[src/rtl/i2c_bus_monitor.sv]
// Passive I2C bus monitor: turns sampled SCL/SDA activity into registered START/Sr/STOP and frame events.
// Define I2C_MON_FILTER_EN to insert a FILTER_LEN-sample glitch filter after the synchronizers.
module i2c_bus_monitor #(
    parameter int SYNC_STAGES = 2,
    parameter int FILTER_LEN  = 3
) (
    input  logic       clk,
    input  logic       rst_n,
    input  logic       scl_i,
    input  logic       sda_i,
    output logic       start_det,
    output logic       rstart_det,
    output logic       stop_det,
    output logic       bus_busy,
    output logic       frame_valid,
    output logic [7:0] frame_data,
    output logic       frame_ack,
    output logic       frame_is_addr,
    output logic       frame_rw,
    output logic       frame_err
);

    typedef enum logic [1:0] {
        ST_IDLE,
        ST_ADDR,
        ST_DATA
    } state_t;

    if (SYNC_STAGES < 2 || FILTER_LEN < 1) begin : g_param_check
        $error("i2c_bus_monitor: SYNC_STAGES must be >= 2 and FILTER_LEN >= 1");
    end

    logic [SYNC_STAGES-1:0] scl_sync;
    logic [SYNC_STAGES-1:0] sda_sync;
    logic                   scl_s;
    logic                   sda_s;
    logic                   scl_f;
    logic                   sda_f;
    logic                   scl_p;
    logic                   sda_p;

    // NOTE: the line flops reset to 1, the idle bus level, so reset release never fakes an edge.
    always_ff @(posedge clk or negedge rst_n) begin
        if (!rst_n) begin
            scl_sync <= '1;
            sda_sync <= '1;
        end else begin
            scl_sync <= {scl_sync[SYNC_STAGES-2:0], scl_i};
            sda_sync <= {sda_sync[SYNC_STAGES-2:0], sda_i};
        end
    end

    assign scl_s = scl_sync[SYNC_STAGES-1];
    assign sda_s = sda_sync[SYNC_STAGES-1];

`ifdef I2C_MON_FILTER_EN
    localparam int CNT_W = (FILTER_LEN > 1) ? $clog2(FILTER_LEN) : 1;
    localparam logic [CNT_W-1:0] CNT_LAST = CNT_W'(FILTER_LEN - 1);

    logic [CNT_W-1:0] scl_cnt;
    logic [CNT_W-1:0] sda_cnt;

    // A level is accepted only after FILTER_LEN consecutive samples disagree with it.
    always_ff @(posedge clk or negedge rst_n) begin
        if (!rst_n) begin
            scl_f   <= 1'b1;
            scl_cnt <= '0;
        end else if (scl_s == scl_f) begin
            scl_cnt <= '0;
        end else if (scl_cnt == CNT_LAST) begin
            scl_f   <= scl_s;
            scl_cnt <= '0;
        end else begin
            scl_cnt <= scl_cnt + CNT_W'(1);
        end
    end

    always_ff @(posedge clk or negedge rst_n) begin
        if (!rst_n) begin
            sda_f   <= 1'b1;
            sda_cnt <= '0;
        end else if (sda_s == sda_f) begin
            sda_cnt <= '0;
        end else if (sda_cnt == CNT_LAST) begin
            sda_f   <= sda_s;
            sda_cnt <= '0;
        end else begin
            sda_cnt <= sda_cnt + CNT_W'(1);
        end
    end
`else
    assign scl_f = scl_s;
    assign sda_f = sda_s;
`endif

    always_ff @(posedge clk or negedge rst_n) begin
        if (!rst_n) begin
            scl_p <= 1'b1;
            sda_p <= 1'b1;
        end else begin
            scl_p <= scl_f;
            sda_p <= sda_f;
        end
    end

    // START/STOP need SCL high in both cycles, so SDA moving with an SCL edge is a data bit.
    logic scl_rise;
    logic start_cond;
    logic stop_cond;

    assign scl_rise   = scl_f & ~scl_p;
    assign start_cond = sda_p & ~sda_f & scl_p & scl_f;
    assign stop_cond  = ~sda_p & sda_f & scl_p & scl_f;

    state_t     state_q;
    state_t     state_d;
    logic [3:0] bit_cnt_q;
    logic [3:0] bit_cnt_d;
    logic [7:0] shift_q;
    logic [7:0] shift_d;
    logic       start_det_d;
    logic       rstart_det_d;
    logic       stop_det_d;
    logic       bus_busy_d;
    logic       frame_valid_d;
    logic [7:0] frame_data_d;
    logic       frame_ack_d;
    logic       frame_is_addr_d;
    logic       frame_rw_d;
    logic       frame_err_d;
    logic       mid_frame;

    assign mid_frame = (bit_cnt_q != 4'd0);

    // NOTE: every always_comb target gets a default first, so no path can infer a latch.
    always_comb begin
        state_d         = state_q;
        bit_cnt_d       = bit_cnt_q;
        shift_d         = shift_q;
        start_det_d     = 1'b0;
        rstart_det_d    = 1'b0;
        stop_det_d      = 1'b0;
        bus_busy_d      = bus_busy;
        frame_valid_d   = 1'b0;
        frame_data_d    = frame_data;
        frame_ack_d     = frame_ack;
        frame_is_addr_d = frame_is_addr;
        frame_rw_d      = frame_rw;
        frame_err_d     = 1'b0;

        unique case (state_q)
            ST_IDLE: begin
                if (start_cond) begin
                    state_d     = ST_ADDR;
                    bit_cnt_d   = 4'd0;
                    start_det_d = 1'b1;
                    bus_busy_d  = 1'b1;
                end else if (stop_cond) begin
                    stop_det_d = 1'b1;
                end
            end

            ST_ADDR, ST_DATA: begin
                if (start_cond) begin
                    state_d      = ST_ADDR;
                    bit_cnt_d    = 4'd0;
                    rstart_det_d = 1'b1;
                    frame_err_d  = mid_frame;
                end else if (stop_cond) begin
                    state_d     = ST_IDLE;
                    bit_cnt_d   = 4'd0;
                    stop_det_d  = 1'b1;
                    bus_busy_d  = 1'b0;
                    frame_err_d = mid_frame;
                end else if (scl_rise) begin
                    if (bit_cnt_q < 4'd8) begin
                        shift_d   = {shift_q[6:0], sda_f};
                        bit_cnt_d = bit_cnt_q + 4'd1;
                    end else begin
                        frame_valid_d   = 1'b1;
                        frame_data_d    = shift_q;
                        frame_ack_d     = sda_f;
                        frame_is_addr_d = (state_q == ST_ADDR);
                        if (state_q == ST_ADDR) begin
                            frame_rw_d = shift_q[0];
                        end
                        bit_cnt_d = 4'd0;
                        state_d   = ST_DATA;
                    end
                end
            end

            default: begin
                state_d   = ST_IDLE;
                bit_cnt_d = 4'd0;
            end
        endcase
    end

    always_ff @(posedge clk or negedge rst_n) begin
        if (!rst_n) begin
            state_q       <= ST_IDLE;
            bit_cnt_q     <= 4'd0;
            shift_q       <= 8'h00;
            start_det     <= 1'b0;
            rstart_det    <= 1'b0;
            stop_det      <= 1'b0;
            bus_busy      <= 1'b0;
            frame_valid   <= 1'b0;
            frame_data    <= 8'h00;
            frame_ack     <= 1'b1;
            frame_is_addr <= 1'b0;
            frame_rw      <= 1'b0;
            frame_err     <= 1'b0;
        end else begin
            state_q       <= state_d;
            bit_cnt_q     <= bit_cnt_d;
            shift_q       <= shift_d;
            start_det     <= start_det_d;
            rstart_det    <= rstart_det_d;
            stop_det      <= stop_det_d;
            bus_busy      <= bus_busy_d;
            frame_valid   <= frame_valid_d;
            frame_data    <= frame_data_d;
            frame_ack     <= frame_ack_d;
            frame_is_addr <= frame_is_addr_d;
            frame_rw      <= frame_rw_d;
            frame_err     <= frame_err_d;
        end
    end

endmodule

[config.mk]
export PLATFORM = ihp-sg13g2
export DESIGN_NAME = i2c_bus_monitor
export DESIGN_NICKNAME = d
export VERILOG_FILES = /design/src/rtl/i2c_bus_monitor.sv
export SDC_FILE = /design/constraint.sdc
export NUM_CORES = 1
export LEC_CHECK = 0
export ABC_AREA = 1
export BUFFER_PORTS_ARGS = -buffer_cell sg13g2_buf_1
export CAP_MARGIN = 15
export CORE_ASPECT_RATIO = 1.4
export CORE_MARGIN = 20
export CORE_UTILIZATION = 50
export CTS_CLUSTER_DIAMETER = 40
export CTS_CLUSTER_SIZE = 5
export DETAILED_ROUTE_END_ITERATION = 6
export PLACE_DENSITY = 0.73
export SKIP_CTS_REPAIR_TIMING = 1
export SYNTH_ARGS = -nofsm -noshare
export SYNTH_HDL_FRONTEND = slang
export SYNTH_SLANG_ARGS = --single-unit
[constraint.sdc]
create_clock -name clk -period 1.55 [get_ports clk]
set_clock_uncertainty 0.1 [all_clocks]
set_input_delay 0.3875 -clock clk [delete_from_list [all_inputs] [get_ports clk]]
set_output_delay 0.3875 -clock clk [all_outputs]
set_load 0.005 [all_outputs]
[ihp-sg13g2_excerpts/config.mk]
# From ihp-sg13g2/config.mk (excerpt)
# The design's config.mk overrides what is set with ?=.
export DONT_USE_CELLS += \
sg13g2_lgcp_1 \
sg13g2_sighold \
sg13g2_slgcp_1 \
sg13g2_dfrbp_2
export IO_PLACER_V ?= Metal2
export IO_PLACER_H ?= Metal3
export MIN_ROUTING_LAYER    ?= Metal2
export MAX_ROUTING_LAYER    ?= Metal5
[ihp-sg13g2_excerpts/tech.lef]
# From ihp-sg13g2/lef/sg13g2_tech.lef (excerpt)
LAYER Metal1
  TYPE ROUTING ;
  DIRECTION HORIZONTAL ;
  PITCH 0.42 ;
  WIDTH 0.16 ;
END Metal1
LAYER Metal2
  TYPE ROUTING ;
  DIRECTION VERTICAL ;
  PITCH 0.48 ;
  WIDTH 0.20 ;
END Metal2
LAYER Metal3
  TYPE ROUTING ;
  DIRECTION HORIZONTAL ;
  PITCH 0.42 ;
  WIDTH 0.20 ;
END Metal3
LAYER Metal4
  TYPE ROUTING ;
  DIRECTION VERTICAL ;
  PITCH 0.48 ;
  WIDTH 0.20 ;
END Metal4
LAYER Metal5
  TYPE ROUTING ;
  DIRECTION HORIZONTAL ;
  PITCH 0.42 ;
  WIDTH 0.20 ;
END Metal5
# From ihp-sg13g2/lef/sg13g2_stdcell.lef (excerpt)
SITE CoreSite
  CLASS CORE ;
  SIZE 0.48 BY 3.78 ;
END CoreSite
[ihp-sg13g2_excerpts/setRC.tcl]
# From ihp-sg13g2/setRC.tcl (excerpt)
# Resistance in kohm and capacitance in pF, per um of wire. Final timing uses extracted values instead.
set_layer_rc -layer Metal2 -resistance 2.53519E-03 -capacitance 1.69121E-04
set_layer_rc -layer Metal3 -resistance 1.54329E-03 -capacitance 1.82832E-04
set_layer_rc -layer Metal4 -resistance 6.31424E-04 -capacitance 1.66454E-04
set_layer_rc -layer Metal5 -resistance 6.84051E-04 -capacitance 8.57431E-05
set_wire_rc -signal -resistance 2.07259E-03 -capacitance 1.73072E-04
set_wire_rc -clock -resistance 2.48603E-03 -capacitance 1.44812E-04
[ihp-sg13g2_excerpts/cells.lib]
/* An excerpt, not the whole library; the values are those that the flow read. Cells: for some kinds
   of gate, the type with the most total area after synthesis of the first run. It also covers part
   of the worst setup path after layout of the first run. Delay tables are given for some arcs of
   that path, cut to the rows and columns near its slews and loads. Other cells, attributes and
   tables are omitted. */
/* ihp-sg13g2/lib/sg13g2_stdcell_typ_1p20V_25C.lib */
library (sg13g2_stdcell_typ_1p20V_25C) {
  delay_model : table_lookup;
  capacitive_load_unit (1,pf);
  leakage_power_unit : "1pW";
  time_unit : "1ns";
  voltage_unit : "1V";
  input_threshold_pct_fall : 50;
  input_threshold_pct_rise : 50;
  nom_temperature : 25;
  nom_voltage : 1.2;
  output_threshold_pct_fall : 50;
  output_threshold_pct_rise : 50;
  slew_lower_threshold_pct_fall : 20;
  slew_lower_threshold_pct_rise : 20;
  slew_upper_threshold_pct_fall : 80;
  slew_upper_threshold_pct_rise : 80;
  operating_conditions (sg13g2_stdcell_typ_1p20V_25C) {
    process : 1;
    temperature : 25;
    voltage : 1.2;
  }
  lu_table_template (TIMING_DELAY_7x7ds1) {
    variable_1 : input_net_transition;
    variable_2 : total_output_net_capacitance;
  }
  cell (sg13g2_buf_2) {
    area : 9.072;
    pin (X) {
      direction : "output";
      function : "A";
      timing () {
        related_pin : "A";
        timing_sense : positive_unate;
        timing_type : combinational;
        cell_fall (TIMING_DELAY_7x7ds1) {
          index_1 ("0.0966, 0.174, 0.3294, 0.6408");
          index_2 ("0.001, 0.0468");
          values ( \
            "0.0973287, 0.160149", \
            "0.121182, 0.185907", \
            "0.154834, 0.224317", \
            "0.200369, 0.278554" \
          );
        }
      }
    }
    pin (A) {
      direction : "input";
      capacitance : 0.00261926;
      rise_capacitance : 0.002663;
      fall_capacitance : 0.00257552;
    }
  }
  cell (sg13g2_dfrbpq_1) {
    area : 48.9888;
    cell_leakage_power : 510.516;
    pin (Q) {
      direction : "output";
      function : "IQ";
      timing () {
        related_pin : "CLK";
        timing_sense : non_unate;
        timing_type : rising_edge;
        cell_rise (TIMING_DELAY_7x7ds1) {
          index_1 ("0.0186, 0.0966");
          index_2 ("0.0234, 0.039");
          values ( \
            "0.221556, 0.264872", \
            "0.259702, 0.303134" \
          );
        }
      }
    }
    pin (CLK) {
      direction : "input";
      capacitance : 0.00276968;
      rise_capacitance : 0.00296935;
      fall_capacitance : 0.00253673;
    }
    pin (D) {
      direction : "input";
      capacitance : 0.00141962;
      rise_capacitance : 0.00140953;
      fall_capacitance : 0.00142972;
    }
    pin (RESET_B) {
      direction : "input";
      capacitance : 0.00508666;
      rise_capacitance : 0.00509659;
      fall_capacitance : 0.00507838;
    }
    ff (IQ,IQN) {
      clear : "RESET_B'";
      clocked_on : "CLK";
      next_state : "D";
    }
  }
  cell (sg13g2_inv_2) {
    area : 7.2576;
    pin (Y) {
      direction : "output";
      function : "!(A)";
      timing () {
        related_pin : "A";
        timing_sense : negative_unate;
        timing_type : combinational;
        cell_rise (TIMING_DELAY_7x7ds1) {
          index_1 ("0.0966, 0.174, 0.3294");
          index_2 ("0.001, 0.0468");
          values ( \
            "0.0336635, 0.126716", \
            "0.0413265, 0.160105", \
            "0.0504743, 0.212087" \
          );
        }
      }
    }
    pin (A) {
      direction : "input";
      capacitance : 0.00567488;
      rise_capacitance : 0.0057764;
      fall_capacitance : 0.00557335;
    }
  }
  cell (sg13g2_nand2_1) {
    area : 7.2576;
    cell_leakage_power : 81.2456;
    pin (Y) {
      direction : "output";
      function : "!(A*B)";
    }
    pin (A) {
      direction : "input";
      capacitance : 0.00288593;
      rise_capacitance : 0.00292764;
      fall_capacitance : 0.00284422;
    }
    pin (B) {
      direction : "input";
      capacitance : 0.00297812;
      rise_capacitance : 0.00309603;
      fall_capacitance : 0.0028602;
    }
  }
  cell (sg13g2_nand3_1) {
    area : 9.072;
    pin (Y) {
      direction : "output";
      function : "!(A*B*C)";
      timing () {
        related_pin : "A";
        timing_sense : negative_unate;
        timing_type : combinational;
        cell_fall (TIMING_DELAY_7x7ds1) {
          index_1 ("0.0186, 0.0966");
          index_2 ("0.0234, 0.039, 0.0648");
          values ( \
            "0.180243, 0.273306, 0.426913", \
            "0.217081, 0.310674, 0.464647" \
          );
        }
      }
    }
    pin (A) {
      direction : "input";
      capacitance : 0.00287977;
      rise_capacitance : 0.00291574;
      fall_capacitance : 0.0028438;
    }
    pin (B) {
      direction : "input";
      capacitance : 0.00300949;
      rise_capacitance : 0.00311491;
      fall_capacitance : 0.00290407;
    }
    pin (C) {
      direction : "input";
      capacitance : 0.00297917;
      rise_capacitance : 0.00310025;
      fall_capacitance : 0.00285809;
    }
  }
  cell (sg13g2_o21ai_1) {
    area : 9.072;
    cell_leakage_power : 126.64;
    pin (Y) {
      direction : "output";
      function : "!((A1+A2)*B1)";
      timing () {
        related_pin : "A2";
        timing_sense : negative_unate;
        timing_type : combinational;
        cell_rise (TIMING_DELAY_7x7ds1) {
          index_1 ("0.0186, 0.0966");
          index_2 ("0.001, 0.0234");
          values ( \
            "0.0584838, 0.216364", \
            "0.0878974, 0.251992" \
          );
        }
      }
    }
    pin (A1) {
      direction : "input";
      capacitance : 0.00337155;
      rise_capacitance : 0.00346418;
      fall_capacitance : 0.00327892;
    }
    pin (A2) {
      direction : "input";
      capacitance : 0.0033406;
      rise_capacitance : 0.00352754;
      fall_capacitance : 0.00315366;
    }
    pin (B1) {
      direction : "input";
      capacitance : 0.00320963;
      rise_capacitance : 0.00329962;
      fall_capacitance : 0.00311964;
    }
  }
  cell (sg13g2_xnor2_1) {
    area : 14.5152;
    pin (Y) {
      direction : "output";
      function : "!(A^B)";
      timing () {
        related_pin : "A";
        timing_sense : non_unate;
        timing_type : combinational;
        cell_fall (TIMING_DELAY_7x7ds1) {
          index_1 ("0.0186, 0.0966, 0.174");
          index_2 ("0.0234, 0.039");
          values ( \
            "0.143705, 0.208369", \
            "0.180533, 0.245791", \
            "0.212407, 0.280224" \
          );
        }
      }
    }
    pin (A) {
      direction : "input";
      capacitance : 0.00562179;
      rise_capacitance : 0.00565498;
      fall_capacitance : 0.0055886;
    }
    pin (B) {
      direction : "input";
      capacitance : 0.00508831;
      rise_capacitance : 0.00510961;
      fall_capacitance : 0.00506701;
    }
  }
}
The excerpt's cells in the synthesized netlist of the first run
- instances and area (library cell ; number ; area of all instances (um2)):
    dfrbpq_1 ; 37 ; 1812.6
    nand2_1 ; 31 ; 225.0
    o21ai_1 ; 17 ; 154.2
    nand3_1 ; 4 ; 36.3
    xnor2_1 ; 2 ; 29.0
    buf_2 ; 2 ; 18.1
    inv_2 ; 2 ; 14.5
    types not in the excerpt (16) ; 50 ; 424.6
    all cells ; 145 ; 2714.3

Slew, load and delay along the final worst setup path of the first run
With extracted wires. A load is pins plus wire; the timer also models wire resistance, so a delay can differ from the table's value at that load.
- path type: register to register
- clock arrival at the launching flip-flop: 0.2232 ns
- arc by arc (library cell ; arc ; edge in and out ; input wire delay (ns) ; slew at the input (ns) ; output load (pF) ; arc delay (ns) ; arrival at the output (ns)):
    dfrbpq_1 ; CLK -> Q ; rise -> rise ; 0.0000 ; 0.0434 ; 0.0247 ; 0.2372 ; 0.4604
    xnor2_1 ; A -> Y ; rise -> fall ; 0.0002 ; 0.1062 ; 0.0319 ; 0.2199 ; 0.6805
    inv_2 ; A -> Y ; fall -> rise ; 0.0003 ; 0.1992 ; 0.0086 ; 0.0635 ; 0.7444
    nand3_1 ; A -> Y ; rise -> fall ; 0.0000 ; 0.0520 ; 0.0360 ; 0.2713 ; 1.0157
    buf_2 ; A -> X ; fall -> fall ; 0.0006 ; 0.3115 ; 0.0296 ; 0.1938 ; 1.2101
    o21ai_1 ; A2 -> Y ; fall -> rise ; 0.0002 ; 0.0651 ; 0.0040 ; 0.0973 ; 1.3076
- arrival time: 1.3077 ns
- required time: 1.5373 ns
- setup slack: 0.2296 ns

==> reports/qor.txt, run 1 <==
Site Rows - 22
WP data required - 1.54 ns
Avg Inst Size Synth - 18.7 sq um
Area growth syn-to-layout - 12.6%
Count leader, synth - dfrbpq_1
Top-area cell type share of the netlist area - 0.668
Critical path class - flop to flop
Biggest area consumer among synthesized cells - dfrbpq_1
Ports - 21
Final WL - 3720 microns
Tcrit/Tclk final - 0.852
Number of diodes - 0
CP arrival - 1.31 ns
Port bufs - 20
Fin. max-slew vios - 0
CP Cell Sequence - xnor2_1, inv_2, nand3_1, buf_2, o21ai_1
Worst vdd ir - 6.54 mV
Synthesized Nets - 149
CP max-delay cell - nand3_1
Endpoint type of the worst setup path - flop
Chip Height - 127 microns
Pre-CTS setup slack - 0.255 ns
Fin nets - 190
Hold WC Path Type - flop to flop
Worst-path clk slew - 0.04 ns
CTS H-tree depth - 3
Critical path peak fanout - 8
Setup ws final - 0.230 ns
Setup_tns - 0 ns
Tap Count - 0
Via count - 993
Final HPWL DP - 2860 microns
Post-synth top flop - dfrbpq_1
MaxCap Viol Count - 0
Die ar. - 0.0130 sq mm
CTS root buf - buf_4
Crit path launch type - flop
Initial antenna violation count - 0
DR WL/cell - 19.9 microns
Initial DRC Count - 42
LEAKAGE - 0.146 uW
First-pass GRT wire length - 6010 microns
Vias in the first global route - 980
Fin. Hold Viols - 0
Drc violations - 0
Final hold slack - 0.0971 ns
DRT Pass-1 Iters - 4
Vias/cell - 5.31
Cells after Synth - 145
GP Congestion - 0.476
Layout cell share with drive strength beyond 1 - 0.102
RSZ-0062 raised after global routing - no
Largest net degree at the start of global routing - 9
Overall Global Routing Usage - 0.0445
Commonest cells in the netlist - dfrbpq_1, nand2_1, inv_1
ANT nets after route - 0
Slowest stage delay, CP - 0.27 ns
Max-fanout violation count - 0
CTS tree - done
Flops & latches, synth - 37
CTS Buf Count - 9
Worst-Margin Slew - 0.311 ns
Sink Count - 37
Setup-failing EPs final - 0
Core area - 0.00515 sq mm
Worst-Skew Late Latency - 0.22 ns
Post-Syn Area - 0.00271 sq mm
Pwr/cell area - 781 mW/mm^2
Distinct cell type count after synthesis - 23
Area contributors post-synth - dfrbpq_1, nand2_1, o21ai_1
Status - completed
Starting density of the core - 0.527
Worst rel slew slack - 0.876
Die X-Extent - 102 microns
Yosys warning count - 1
Grt ovf - 0
Register area share after synthesis - 0.668
Fmax - 0.757 GHz
Bufs on Longest Clock Path - 2
Fin crit period - 1.32 ns
-- cells by family (layout without fill, tap and decap cells) --
family / count (synthesis) / after routing / synth area share
flip-flops: 37 / 37 / 0.668
AO/OA/AOI/OAI: 23 / 23 / 0.0782
buffers and inverters: 25 / 67 / 0.0642
AND/OR/NAND/NOR: 57 / 57 / 0.172
multiplexers: 1 / 1 / 0.00668
XOR/XNOR: 2 / 2 / 0.0107
-- metal layers --
metal	up-vias	wire length, microns	track usage
Metal5	-	0	0
Metal3	14	1520	0.0622
Metal2	411	2150	0.125
Metal4	0	46	0
Metal1	568	-	-
-- report_power, final --
part / switching (uW) / internal (uW) / total, uW
registers: 66.0 / 1540 / 1600
clock network: 207 / 218 / 425
logic: 219 / 142 / 362
total: 492 / 1900 / 2390
-- through the flow --
step	area (sq um)	power [uW]	utilization	cells
after floorplan	2710	1870	-	145
after global placement	2910	1960	0.565	175
after detailed placement	2910	1980	0.565	175
after CTS	3060	2410	0.594	187
after global routing	3060	2500	0.594	187
final	3060	2390	0.594	187
-- area by class of cell --
type	instances	area, sq um
Inverter	21	118
Fill cell	263	2090
Sequential cell	37	1810
Multi-Input combinational cell	83	728
Clock buffer	9	131
Clock inverter	3	16.3
Timing Repair Buffer	34	252
-- worst max-delay path: cells and delay by family, from the launching register on --
kind / cells / cell delay, ns
XOR/XNOR: 1 / 0.22
AND/OR/NAND/NOR: 1 / 0.27
buffers and inverters: 2 / 0.25
flip-flops: 1 / 0.24
AO/OA/AOI/OAI: 1 / 0.10
-- cells in the final DEF, fill, tap and decap left out, drive strengths merged --
cell    instances
buf            43
nor2b           2
nor3            5
nor2           11
inv            24
a21o            1
xnor2           2
nand2          32
a21oi           5
nand2b          1
and2            1
mux2            1
nand3           4
dfrbpq         37
nand3b          1
o21ai          17
-- state kept, by name, indices dropped and copies added (netlist names), 2 cells and up --
| register | flops |
|---|---|
| scl_sync | 2 |
| frame_data | 8 |
| bit_cnt_q | 4 |
| state_q | 2 |
| shift_q | 8 |
| sda_sync | 2 |
-- path summary, 6_finish.rpt --
kind	cells past startpoint	to	slack [ns]	from
min in group asynchronous	1	frame_ack	0.29	rst_n
max	5	frame_data[4]	0.23	state_q[1]
min	0	sda_sync[1]	0.1	sda_sync[0]
min reg2reg	0	sda_sync[1]	0.1	sda_sync[0]
max in group asynchronous	3	frame_data[0]	0.66	rst_n
max reg2reg	5	frame_data[4]	0.23	state_q[1]
(Power assumes the default switching activity.)
==> inputs of run 2 (changes only) <==
- BUFFER_PORTS_ARGS: -buffer_cell sg13g2_buf_1 -> unset
- DONT_BUFFER_PORTS: unset -> 1
- PLACE_DENSITY: 0.73 -> 0.69
==> run 2 against run 1 <==
Net effect: total power decreased by 0.77%; flip-flop and latch count did not move; clock-buffer cell count is the same; die area did not move; first-iteration DRC count is 86% higher; sequential share of layout area increased by 4.3 points; fmax is 2.5% lower; final cell count down 16%; sequential power about the same; cell area decreased by 6.8%; via count decreased by 1.8%; wire length grew 1.9%.
==> reports/qor.txt, run 2 (synthesis results as in run 1) <==
Placed insts - 146 (was 175)
Die X-Extent - 102 microns (unchanged)
Final Non-Filler Cells - 158 (was 187)
Fin crit period - 1.35 ns (was 1.32 ns)
Worst-Skew Late Latency - 0.22 ns (about the same)
Worst vdd ir - 9.06 mV (was 6.54 mV)
Fin. Hold Viols - 0 (unchanged)
Largest net degree at the start of global routing - 38 (was 9)
Crit path launch type - flop (unchanged)
CTS H-tree depth - 3 (unchanged)
CTS root buf - buf_4 (unchanged)
DRT Pass-1 Iters - 4 (unchanged)
GP Congestion - 0.478 (was 0.476)
Sink Count - 37 (unchanged)
LEAKAGE - 0.159 uW (was 0.146 uW)
Final WL - 3790 microns (was 3720 microns)
Critical path peak fanout - 8 (unchanged)
Worst-Margin Slew - 0.322 ns (was 0.311 ns)
Area growth syn-to-layout - 5.01% (was 12.6%)
Initial antenna violation count - 0 (unchanged)
Max-fanout violation count - 0 (unchanged)
Setup-failing EPs final - 0 (unchanged)
Die ar. - 0.0130 sq mm (unchanged)
Largest registers - frame_data (8), shift_q (8), bit_cnt_q (4) (unchanged)
Status - completed (unchanged)
Chip Height - 127 microns (unchanged)
Total power - 2370 uW (was 2390 uW)
MaxCap Viol Count - 0 (unchanged)
Final HPWL DP - 2790 microns (was 2860 microns)
First-pass GRT wire length - 6080 microns (was 6010 microns)
Critical path class - flop to flop (unchanged)
Initial DRC Count - 78 (was 42)
Vias/cell - 6.17 (was 5.31)
Design area - 0.00285 sq mm (was 0.00306 sq mm)
Setup_tns - 0 ns (unchanged)
Flop-to-flop setup slack - 0.20 ns (was 0.23 ns)
Vias in the first global route - 944 (was 980)
Bufs on Longest Clock Path - 2 (unchanged)
CP arrival - 1.33 ns (was 1.31 ns)
Most common cell after layout, fill and taps aside - dfrbpq_1 (unchanged)
Number of diodes - 0 (unchanged)
RSZ-0062 raised after global routing - no (unchanged)
Endpoint type of the worst setup path - flop (unchanged)
ANT nets after route - 0 (unchanged)
Commonest cells after routing, fill and taps aside - dfrbpq_1, nand2_1, inv_1, o21ai_1 (was dfrbpq_1, nand2_1, buf_1, inv_1, o21ai_1)
Fmax - 0.739 GHz (was 0.757 GHz)
Starting density of the core - 0.527 (unchanged)
Layout cell share with drive strength beyond 1 - 0.114 (was 0.102)
Worst rel slew slack - 0.872 (was 0.876)
Overall Global Routing Usage - 0.0450 (was 0.0445)
CTS tree - done (unchanged)
Placed inst area - 0.00270 sq mm (was 0.00291 sq mm)
Drc violations - 0 (unchanged)
Tcrit/Tclk final - 0.873 (was 0.852)
Worst-path clk slew - 0.04 ns (about the same)
Via count - 975 (was 993)
Fin. max-slew vios - 0 (unchanged)
WP data required - 1.53 ns (was 1.54 ns)
Ports - 21 (unchanged)
Grt ovf - 0 (unchanged)
CTS Buf Count - 9 (unchanged)
Pwr/cell area - 831 mW/mm^2 (was 781 mW/mm^2)
Port bufs - 0 (was 20)
Site Rows - 22 (unchanged)
Core area - 0.00515 sq mm (unchanged)
Fin nets - 161 (was 190)
Tap Count - 0 (unchanged)
Final core occ - 0.554 (was 0.594)
Hold WC Path Type - flop to flop (unchanged)
DR WL/cell - 24.0 microns (was 19.9 microns)
## run 2: cell count changes in the layout (fill, tap and decap cells not counted)
cell / before / now
buf_1: 31 / 3
buf_2: 3 / 1
buf_4: 9 / 10
## run 2: worst paths after layout
path,start,endpoint,cells after the start
setup / recovery,state_q[1],frame_data[0],5
hold / removal,sda_sync[0],sda_sync[1],0
setup reg to reg,state_q[1],frame_data[0],5
hold reg to reg,sda_sync[0],sda_sync[1],0
max in group asynchronous,rst_n,shift_q[5],0
min in group asynchronous,rst_n,bit_cnt_q[0],0
## run 2: routing by layer
metal	GRT usage	wire length, microns
Metal2	0.128	2130
Metal3	0.0605	1460
Metal4	0.00270	194
Metal5	0	0
## run 2: area by class of cell
cell class                 instances  area, sq um
inverter                          21          118
clock inverter                     3         16.3
clock buffer                       9          131
timing repair buffer               5         45.4
fill                             267         2300
sequential                        37         1810
multi-input combinational         83          728
## run 2: where the power goes
group	internal, uW	switching [uW]
sequential	1540	75.4
clock	218	205
combinational	131	204
## run 2: metrics by stage
step	hold WS [ns]	setup WS, ns
6_report	0.0948	0.196
4_1_cts	0.0953	0.184
5_1_grt	0.0984	0.0669
2_1_floorplan	0.0836	0.498
3_3_place_gp	0.0848	0.303
3_5_place_dp	0.0842	0.222
## run 2: worst max-delay path, stage by stage, from the launching register on
cell,delay (ns)
dfrbpq_1,0.24
xnor2_1,0.22
inv_2,0.06
nand3_1,0.28
buf_1,0.21
o21ai_1,0.12
==> inputs of run 3 (changes only) <==
- ABC_AREA: 1 -> unset
- CORE_ASPECT_RATIO: 1.4 -> unset
- HOLD_SLACK_MARGIN: unset -> 0.12
==> run 3 against run 2 <==
Net effect: wire length fell by 9.9%; global-route usage fell by 0.30 points; flip-flop and latch count stayed put; cell area grew 0.57%; utilization grew 2.8 points; total power fell by 2.4%; critical path type unchanged; largest cell class unchanged; worst setup slack gained 0.060 ns; combinational power decreased by 28%.
==> reports/qor.txt, run 3 <==
Hold path depth - 0 (unchanged)
Critical path class - flop to flop (unchanged)
Fill count - 245 (was 267)
Reg area - 0.00181 sq mm (unchanged)
Net Sw Frac - 0.174 (was 0.204)
Crit path launch type - flop (unchanged)
Fin. max-slew vios - 0 (unchanged)
CTS H-tree depth - 3 (unchanged)
Hold WC Path Type - flop to flop (unchanged)
Yosys warning count - 1 (unchanged)
Part of the power in combinational logic - 0.104 (was 0.141)
Core area - 0.00493 sq mm (was 0.00515 sq mm)
Post-Syn Area - 0.00267 sq mm (was 0.00271 sq mm)
Avg Inst Size Synth - 24.0 sq um (was 18.7 sq um)
Post-synth top flop - dfrbpq_1 (unchanged)
First-pass GRT wire length - 5490 microns (was 6080 microns)
Crit path launch - state_q[1] (unchanged)
Pwr/cell area - 806 mW/mm^2 (was 831 mW/mm^2)
Vias/cell - 6.63 (was 6.17)
Port bufs - 0 (unchanged)
Fin crit period - 1.29 ns (was 1.35 ns)
MaxCap Viol Count - 0 (unchanged)
Worst hold path startpoint - scl_sync[1] (was sda_sync[0])
Reg-to-reg startpoint - state_q[1] (unchanged)
CTS tree - done (unchanged)
Worst-Skew Late Latency - 0.22 ns (about the same)
Via count - 849 (was 975)
Sink Count - 37 (unchanged)
Top-area cell type share of the netlist area - 0.679 (was 0.668)
Synthesized Nets - 115 (was 149)
Flop-to-flop setup slack - 0.26 ns (was 0.20 ns)
Status - completed (unchanged)
Distinct cell type count after synthesis - 25 (was 23)
Area contributors post-synth - dfrbpq_1, mux2_2, mux2_1 (was dfrbpq_1, nand2_1, o21ai_1)
Largest net degree at the start of global routing - 38 (unchanged)
DRT Pass-1 Iters - 4 (unchanged)
Layout cell share with drive strength beyond 1 - 0.172 (was 0.114)
Final WL - 3410 microns (was 3790 microns)
Hold endpoint - scl_p (was sda_sync[1])
ANT nets after route - 0 (unchanged)
Biggest area consumer among synthesized cells - dfrbpq_1 (unchanged)
CTS Buf Count - 9 (unchanged)
Final HPWL DP - 2350 microns (was 2790 microns)
Commonest cells after routing, fill and taps aside - dfrbpq_1, inv_1 (was dfrbpq_1, nand2_1, inv_1, o21ai_1)
Initial antenna violation count - 0 (unchanged)
Tap Count - 0 (unchanged)
Chip Height - 113 microns (was 127 microns)
Bufs on Longest Clock Path - 2 (unchanged)
CTS root buf - buf_4 (unchanged)
Vias in the first global route - 865 (was 944)
Area growth syn-to-layout - 7.41% (was 5.01%)
Seq pwr share - 0.711 (was 0.680)
Commonest cells in the netlist - dfrbpq_1, mux2_1, mux2_2, nand2_1, o21ai_1 (was dfrbpq_1, nand2_1, inv_1)
Tcrit/Tclk final - 0.834 (was 0.873)
WP data required - 1.55 ns (was 1.53 ns)
Die X-Extent - 113 microns (was 102 microns)
Fmax - 0.773 GHz (was 0.739 GHz)
LEAKAGE - 0.146 uW (was 0.159 uW)
RSZ-0062 raised after global routing - no (unchanged)
Cells after Synth - 111 (was 145)
R2R depth - 5 (unchanged)
Max-fanout violation count - 0 (unchanged)
P_sw - 402 uW (was 484 uW)
Overall Global Routing Usage - 0.0421 (was 0.0450)
Fin nets - 131 (was 161)
Drc violations - 0 (unchanged)
Setup_tns - 0 ns (unchanged)
Count leader, synth - dfrbpq_1 (unchanged)
Worst-Margin Slew - 0.383 ns (was 0.322 ns)
Worst vdd ir - 2.81 mV (was 9.06 mV)
DR WL/cell - 26.7 microns (was 24.0 microns)
CP arrival - 1.30 ns (was 1.33 ns)
Starting density of the core - 0.541 (was 0.527)
Clk pwr share - 0.185 (was 0.179)
Initial DRC Count - 36 (was 78)
Largest registers - frame_data (8), shift_q (8), bit_cnt_q (4) (unchanged)
Endpoint type of the worst setup path - flop (unchanged)
Final hold slack - 0.146 ns (was 0.0948 ns)
Critical path peak fanout - 8 (unchanged)
Area of the multi-input gates - 780 sq um (was 728 sq um)
Fin. Hold Viols - 0 (unchanged)
Flops & latches, synth - 37 (unchanged)
Die ar. - 0.0128 sq mm (was 0.0130 sq mm)
Internal power - 1910 uW (was 1890 uW)
Most common cell after layout, fill and taps aside - dfrbpq_1 (unchanged)
Setup-failing EPs final - 0 (unchanged)
Grt ovf - 0 (unchanged)
GP Congestion - 0.486 (was 0.478)
Worst rel slew slack - 0.847 (was 0.872)
Site Rows - 18 (was 22)
Critical R2R Capture - shift_q[3] (was frame_data[0])
Number of diodes - 0 (unchanged)
Worst-path clk slew - 0.04 ns (about the same)
Ports - 21 (unchanged)
Register area share after synthesis - 0.679 (was 0.668)
## run 3: cell types whose count changed after synthesis, moves of 2 or more
| cell | previous run | this run |
|---|---|---|
| nand2_1 | 31 | 9 |
| inv_1 | 19 | 7 |
| mux2_2 | 0 | 9 |
| mux2_1 | 1 | 9 |
| o21ai_1 | 17 | 9 |
| nor2_1 | 10 | 4 |
| a21oi_1 | 5 | 2 |
| and3_1 | 0 | 2 |
| buf_2 | 2 | 0 |
| inv_2 | 2 | 0 |
| nand3_1 | 4 | 2 |
| nor2b_1 | 1 | 3 |
| nor3_2 | 2 | 0 |
## run 3: cell type report
cell class / instances / share of cell area
clock buffers: 9 / 0.0456
clock inverters: 3 / 0.00570
inverters: 7 / 0.0133
multi-input cells: 65 / 0.272
flip-flops and latches: 37 / 0.632
repair buffers: 7 / 0.0310
## run 3: power groups by stage
stage	registers, uW	logic [uW]	clock network, uW
4_1_cts	1650	234	442
2_1_floorplan	1630	212	0
3_3_place_gp	1660	223	0
6_report	1640	240	428
3_5_place_dp	1660	231	0
5_1_grt	1670	266	486
## run 3: how the worst max path moves through the flow
stage,endpoint,slack (ns),cells past startpoint
finish,shift_q[3],0.26,5
detailed placement,shift_q[4],0.28,5
floorplan,shift_q[1],0.47,5
global route,shift_q[3],0.19,5
global placement,frame_data[3],0.34,4
CTS,shift_q[3],0.27,5
## run 3: cells by family (layout without fill, tap and decap cells)
family,Yosys count,after routing,synth area share
AO/OA/AOI/OAI,13,13,0.0469
buffers and inverters,9,26,0.0286
flip-flops,37,37,0.679
multiplexers,18,18,0.128
AND/OR/NAND/NOR,32,32,0.106
XOR/XNOR,2,2,0.0109
## run 3: stage by stage
| stage | area (sq um) | utilization | cells | worst slack [ns] | total power (uW) |
|---|---|---|---|---|---|
| final | 2870 | 0.581 | 128 | 0.257 | 2310 |
| after floorplan | 2670 | - | 111 | 0.473 | 1840 |
| after global routing | 2870 | 0.581 | 128 | 0.191 | 2420 |
| after global placement | 2650 | 0.538 | 112 | 0.340 | 1880 |
| after detailed placement | 2650 | 0.538 | 112 | 0.281 | 1890 |
| after CTS | 2800 | 0.568 | 124 | 0.266 | 2320 |
## run 3: worst max-delay path, stage by stage (launching register included)
cell and delay [ns]:
dfrbpq_1 0.26, xnor2_1 0.20, nor2_2 0.10, and2_2 0.16, buf_2 0.16, mux2_2 0.20
## run 3: routing by layer
metal,vias to the layer above,global-route usage,wire [microns]
Metal3,17,0.0721,1620
Metal1,441,-,-
Metal2,391,0.0989,1740
Metal4,0,0.000383,57
Metal5,-,0,0
